==> config.mk <==
export PLATFORM = ihp-sg13g2
export DESIGN_NAME = external_interrupt_controller
export DESIGN_NICKNAME = d
export VERILOG_FILES = /design/src/rtl/external_interrupt_controller_pkg.sv /design/src/rtl/external_interrupt_controller_sync_edge_detect.sv /design/src/rtl/external_interrupt_controller.sv
export SDC_FILE = /design/constraint.sdc
export NUM_CORES = 1
export LEC_CHECK = 0
export ABC_AREA = 0
export BUFFER_PORTS_ARGS = -buffer_cell sg13g2_buf_2
export CORE_UTILIZATION = 25
export DETAILED_ROUTE_END_ITERATION = 16
export GPL_ROUTABILITY_DRIVEN = 0
export GPL_TIMING_DRIVEN = 0
export SKIP_CTS_REPAIR_TIMING = 1
export SLEW_MARGIN = 20
export SYNTH_ARGS = -nofsm -noshare
export SYNTH_HDL_FRONTEND = slang
export SYNTH_SLANG_ARGS = --single-unit
==> constraint.sdc <==
create_clock -name Sys_Clock -period 0.86 [get_ports Sys_Clock]
set_input_delay 0.086 -clock Sys_Clock [delete_from_list [all_inputs] [get_ports Sys_Clock]]
set_output_delay 0.086 -clock Sys_Clock [all_outputs]
set_load 0.01 [all_outputs]
==> src/rtl/external_interrupt_controller_pkg.sv <==
// Shared register map and mode encodings for the external interrupt controller.
package external_interrupt_controller_pkg;

  typedef enum logic [1:0] {
    REG_PEND = 2'd0,
    REG_EN   = 2'd1,
    REG_ACK  = 2'd2,
    REG_MODE = 2'd3
  } eic_reg_e;

  localparam logic MODE_EDGE = 1'b1;

endpackage

==> src/rtl/external_interrupt_controller_sync_edge_detect.sv <==
// Per-pin 2-flop synchroniser plus previous-value flop; registered rising-edge and level outputs.
module sync_edge_detect (
  input  logic Sys_Clock,
  input  logic Sys_Reset,
  input  logic Pin,
  output logic Edge,
  output logic Level
);

  logic s1_q, s2_q, prev_q, edge_q, level_q;
  logic s1_d, s2_d, prev_d, edge_d, level_d;

  always_comb begin
    s1_d    = Pin;
    s2_d    = s1_q;
    prev_d  = s2_q;
    edge_d  = s2_q & ~prev_q;
    level_d = s2_q;
  end

  always_ff @(posedge Sys_Clock or negedge Sys_Reset) begin
    if (!Sys_Reset) begin
      s1_q    <= 1'b0;
      s2_q    <= 1'b0;
      prev_q  <= 1'b0;
      edge_q  <= 1'b0;
      level_q <= 1'b0;
    end else begin
      s1_q    <= s1_d;
      s2_q    <= s2_d;
      prev_q  <= prev_d;
      edge_q  <= edge_d;
      level_q <= level_d;
    end
  end

  assign Edge  = edge_q;
  assign Level = level_q;

endmodule

==> src/rtl/external_interrupt_controller.sv <==
// External interrupt controller: pin sync, pending latch, IO register file, lowest-index arbitration.
module external_interrupt_controller
  import external_interrupt_controller_pkg::*;
#(
  parameter int NUM_SRC = 2,
  parameter int ID_W    = (NUM_SRC > 2) ? $clog2(NUM_SRC) : 1
) (
  input  logic               Sys_Clock,
  input  logic               Sys_Reset,
  input  logic [NUM_SRC-1:0] Irq_Pin,
  input  logic               IO_EnR,
  input  logic               IO_EnW,
  input  logic [1:0]         IO_Addr,
  input  logic [31:0]        IO_DataW,
  output logic [31:0]        IO_DataR,
  output logic               EIC_I_Req,
  output logic [ID_W-1:0]    EIC_I_Id
);

  function automatic logic [ID_W-1:0] lowest_idx(input logic [NUM_SRC-1:0] v);
    lowest_idx = '0;
    for (int i = NUM_SRC - 1; i >= 0; i--)
      if (v[i]) lowest_idx = ID_W'(i);
  endfunction

  logic [NUM_SRC-1:0] edge_v, level_v, pend_set, ack_clr, active;
  logic [NUM_SRC-1:0] en_q, en_d, mode_q, mode_d, pend_q, pend_d;
  logic [31:0]        rdata_q, rdata_d;
  logic               req_q, req_d;
  logic [ID_W-1:0]    id_q, id_d;
  logic               unused_wdata;

  assign unused_wdata = ^IO_DataW;

  for (genvar g = 0; g < NUM_SRC; g++) begin : g_src
    sync_edge_detect u_sync (
      .Sys_Clock (Sys_Clock),
      .Sys_Reset (Sys_Reset),
      .Pin       (Irq_Pin[g]),
      .Edge      (edge_v[g]),
      .Level     (level_v[g])
    );
    assign pend_set[g] = (mode_q[g] == MODE_EDGE) ? edge_v[g] : level_v[g];
  end

  assign active = pend_q & en_q;

  always_comb begin
    en_d    = en_q;
    mode_d  = mode_q;
    ack_clr = '0;
    rdata_d = rdata_q;
    if (IO_EnW) begin
      case (eic_reg_e'(IO_Addr))
        REG_EN:   en_d    = IO_DataW[NUM_SRC-1:0];
        REG_ACK:  ack_clr = IO_DataW[NUM_SRC-1:0];
        REG_MODE: mode_d  = IO_DataW[NUM_SRC-1:0];
        default:  ;
      endcase
    end
    // Set after clear so an edge coinciding with its own ACK is never lost.
    pend_d = (pend_q & ~ack_clr) | pend_set;
    if (IO_EnR) begin
      case (eic_reg_e'(IO_Addr))
        REG_PEND: rdata_d = 32'(pend_q);
        REG_EN:   rdata_d = 32'(en_q);
        REG_ACK:  rdata_d = 32'd0;
        REG_MODE: rdata_d = 32'(mode_q);
        default:  rdata_d = 32'd0;
      endcase
    end
    req_d = |active;
    id_d  = lowest_idx(active);
  end

  always_ff @(posedge Sys_Clock or negedge Sys_Reset) begin
    if (!Sys_Reset) begin
      en_q    <= '0;
      mode_q  <= '0;
      pend_q  <= '0;
      rdata_q <= '0;
      req_q   <= 1'b0;
      id_q    <= '0;
    end else begin
      en_q    <= en_d;
      mode_q  <= mode_d;
      pend_q  <= pend_d;
      rdata_q <= rdata_d;
      req_q   <= req_d;
      id_q    <= id_d;
    end
  end

  assign IO_DataR  = rdata_q;
  assign EIC_I_Req = req_q;
  assign EIC_I_Id  = id_q;

endmodule

# Yosys cells after proc, flatten, opt, wreduce, memory -nomap -nowiden
# Index checks and enable logic that the tools add are counted.
# word_totals
regBits	48
inputBits	40
out_inout_bits	34
word_cells	36
# op_classes
eq_ne	3
mux	7
bitwise	8
n_reduce_logical	4
# ops
cell	count
$pmux 32 s4	1
$and 2x2->2	2
$eq 2x2->1 const B	2
$mux 1	4
$mux 2	2
$reduce_and 2->1	2
$and 1x1->1	2
$eq 2x1->1 const B	1
$logic_not 2->1	1
$not 1->1	2
$not 2->2	1
$or 2x2->2	1
$reduce_or 2->1	1

# Longest topological paths before layout
# logic_depth
word_depth	6
depth_mapped	3
mapped_depth_nobuf	3

# Cells and area by module
# From an unflattened synthesis, not the netlist that was laid out.
# hier_totals
hier_cells	85
hier_area_um2	1476.9
# modules_own_cells
module	instances	cells_per_inst	area_each_um2	seq_area_each_um2
external_interrupt_controller	1	75	1059.6	489.9
sync_edge_detect	2	5	208.7	196.0

# Worst setup path before layout
# Ideal clock, no wire load.
# synth_path
path_kind	register -> register
start	reg pend_q[1]
end	reg rdata_q[1] (netlist: IO_DataR[1])
setup_ns	0.121
arrival_ns	0.407
t_required_ns	0.739
slack_ns	0.332
path_stages_with_launch	4
path_buffers	0
period_less_slack_ns	0.528
cell_sequence	dfrbpq_1 mux2_2 nand3b_1 nand3_1
# synth_via
elab_chain_cells	1
# synth_lines
item	line	source
from (decl)	external_interrupt_controller.sv:27	logic [NUM_SRC-1:0] en_q, en_d, mode_q, mode_d, pend_q, pend_d;
from (signal assigned)	external_interrupt_controller.sv:87	pend_q <= pend_d;
$pmux 32 s4	external_interrupt_controller.sv:64	case (eic_reg_e'(IO_Addr))
to (signal assigned)	external_interrupt_controller.sv:88	rdata_q <= rdata_d;
to (decl)	external_interrupt_controller.sv:28	logic [31:0] rdata_q, rdata_d;
# Every way passes these cells. The select of a mux whose other input is x is not followed.
# A chain may end at the register's enable or synchronous reset.

# Final worst setup path
# Same ends and word-level chain as after synthesis.

==> metrics.yaml <==
run_status:
  status: "completed"
synthesis:
  synth_cells: 85
  ys_seq_area_frac: 0.6000
  netlist_area_um2: 1470
  ys_warn_count: 1
  synth.distinct_cells: 16
  ys.flop_type: "dfrbpq_1"
  synth_area_leader_cell: "dfrbpq_1"
  synth_compound_area_frac: 0.05059
  synth.area.top_cells: "dfrbpq_1 (60%), buf_1 (15%), o21ai_1 (3.7%)"
  synth_xor_area_frac: 0
  ys_seq_elements: 18
  syn_area_per_cell_um2: 17.29
  synth_top_cell_area_share: 0.6000
  yosys-top-cells-count: "buf_1 (30), dfrbpq_1 (18), nand2_1 (6), o21ai_1 (6), nand2b_1 (4)"
  synth_comb_area_leader: "buffers and inverters"
  synth.mux.area_fraction: 0.05185
  synth.most_common_cell: "buf_1"
  yosys.area_share.simple: 0.1333
timing:
  slew_headroom: 0.9116
  setup_violations: 0
  clock_skew_ns: 0.003534
  rsz0062_at_grt: "no"
  slew_violations: 0
  worstMarginPinSlew_ns: 0.2217
  fin_tns_setup_ns: 0
  hold_viol: 0
  fmax_mhz: 1680
  drv_fanout: 0
  period_share: 0.6923
  layout_setup_ws_ns: 0.2647
  whs_ns: 0.1101
  fin_crit_ns: 0.5953
floorplan:
  die_h_um: 111.7
  io_pins: 74
  start_util: 0.2681
  dieWidth_um: 111.7
  core-area_um2: 5481
  rows: 19
  die-area_um2: 12470
  tap_cells: 0
power_and_ir_drop:
  ir_drop_mv: 6.124
  p_sw_w: 0.0003188
  p_leak_nw: 228.1
  power_w: 0.001854
  pwr-share-clk: 0.217
  sequentialPowerShare: 0.673
  intPower_w: 0.001535
  comb_power_share: 0.110
  power_density_nw_per_um2: 957.6
  swShare: 0.1720
routing:
  drt-initial-drc-count: 27
  drcViolationCount: 0
  wl_metal2_um: 1168
  metal3RoutedLength_um: 1352
  ant_nets: 0
  via_per_inst: 4.050
  firstDrtPassIters: 2
  wl_metal4_um: 4
  post_drt_wl_per_cell_um: 18.17
  top_layer_used: "Metal4"
  vias: 563
  routed_wl_um: 2526
layout:
  nets: 179
  antenna_cells: 0
  drive_gt1_frac: 0.1511
  fill_cells: 363
  syn_to_final_growth_pct: 31.73
clocking:
  ctsHtreeMaxLevel: 2
  cts_buffers: 5
  cts_tree: "built"
  clock_latency_ns: 0.18
  clock-sinks: 18
  clkSlewWorstSetupHoldPaths_ns: 0.04
  root_buffer: "buf_4"
  clockBufferDepth: 2
setup_path:
  rrSetupSlack_ns: 0.26
  cp_max_fo: 4
  reg2reg_from: "pend_q[1]"
  reg2reg_to: "IO_DataR[1]"
  crit_type: "reg2reg"
  path_cells: "mux2_2, nand3b_1, nand3_1"
  arrival_ns: 0.66
  slowest_stage: "dfrbpq_1"
  critPathCaptureType: "flip-flop"
  crit_path_max_incr_delay_ns: 0.22
  rr_worst_depth: 3
  worstSetupStartpointType: "flip-flop"
  required_ns: 0.92
flow_run:
  drv_cap: 0
global_routing:
  grt_max_degree: 9
  grt_usage: 0.02873
  grt_pass1_wl_um: 3628
  grt_pass1_vias: 570
  antenna_found_initial: 0
  grt_overflow_total: 0
min_path:
  min_to: "mode_q[0]"
  min_from: "IO_DataW[0]"
  hold_path_class: "in2reg"
  worstHoldPathCells: 3
place:
  io_buffer_count: 13
  dpl_worst_slack_ns: 0.1745
  dp_hpwl_um: 2079
-- area by class of cell --
type / instances / area (um^2) / share of cell area
Multi-Input combinational cell: 33 / 346.6 / 0.1790
Tie cell: 30 / 217.7 / 0.1125
Clock inverter: 2 / 10.89 / 0.005623
Timing Repair Buffer: 18 / 172.4 / 0.08903
Inverter: 3 / 16.33 / 0.008435
Clock buffer: 5 / 72.58 / 0.03749
Sequential cell: 18 / 881.8 / 0.4555
Buffer: 30 / 217.7 / 0.1125
-- routing by layer --
metal,vias up,track usage
Metal1,339,-
Metal3,2,0.05588
Metal2,222,0.05896
Metal4,0,0
Metal5,-,0
-- power groups by stage --
stage | combinational, W | clock [W] | sequential [W]
2_1_floorplan | 0.000117 | 0 | 0.00126
3_3_place_gp | 0.000186 | 0 | 0.00126
3_5_place_dp | 0.000192 | 0 | 0.00126
4_1_cts | 0.000193 | 0.000418 | 0.00125
5_1_grt | 0.000230 | 0.000450 | 0.00125
6_report | 0.000205 | 0.000402 | 0.00125
-- worst max-delay path, delay by kind of cell (launching register included) --
family | cells | cell delay (ns)
flip-flops | 1 | 0.22
AND/OR/NAND/NOR | 2 | 0.14
multiplexers | 1 | 0.13
-- sequential cells by signal, summed over array words and instances, names as in the netlist --
signal	cells
EIC_I_Id	1
EIC_I_Req	1
IO_DataR	2
en_q	2
g_src.u_sync.Edge	2
g_src.u_sync.level_d	2
g_src.u_sync.prev_q	2
g_src.u_sync.s1_q	2
mode_q	2
pend_q	2
-- layout by cell type, fill, tap and decap left out, drive strengths merged --
cell type    instances
inv                  5
o21ai                6
a21oi                1
dfrbpq              18
mux2                 4
nand3                3
nand3b               3
nor2b                2
tielo               30
nand2b               4
nand2                6
a22oi                1
nand4                2
dlygate4sd3          2
buf                 51
nor2                 1
-- kinds of logic after synthesis --
logic type             after synthesis
AOI/OAI and AO/OA                    8
buffers and inverters               33
DFF                                 18
muxes                                4
other                                1
and+or+nand+nor                     21
-- how the worst max path moves through the flow --
stage                        to  cells after the start  slack [ns]       start
global placement      pend_q[0]                      4        0.24  IO_Addr[0]
global route        IO_DataR[1]                      3        0.22   pend_q[1]
finish              IO_DataR[1]                      3        0.26   pend_q[1]
floorplan           IO_DataR[1]                      3        0.33   pend_q[1]
detailed placement  IO_DataR[1]                      3        0.17   Sys_Reset
CTS                 IO_DataR[1]                      3        0.26   pend_q[1]
-- metrics by stage --
| step | utilization | cells | area [um^2] |
|---|---|---|---|
| detailed placement | 0.3320 | 130 | 1820 |
| CTS | 0.3472 | 137 | 1903 |
| global route | 0.3532 | 139 | 1936 |
| finish | 0.3532 | 139 | 1936 |
| global placement | 0.3280 | 127 | 1798 |
| floorplan | - | 114 | 1680 |
Note: power is estimated with default switching activity, not from simulation.
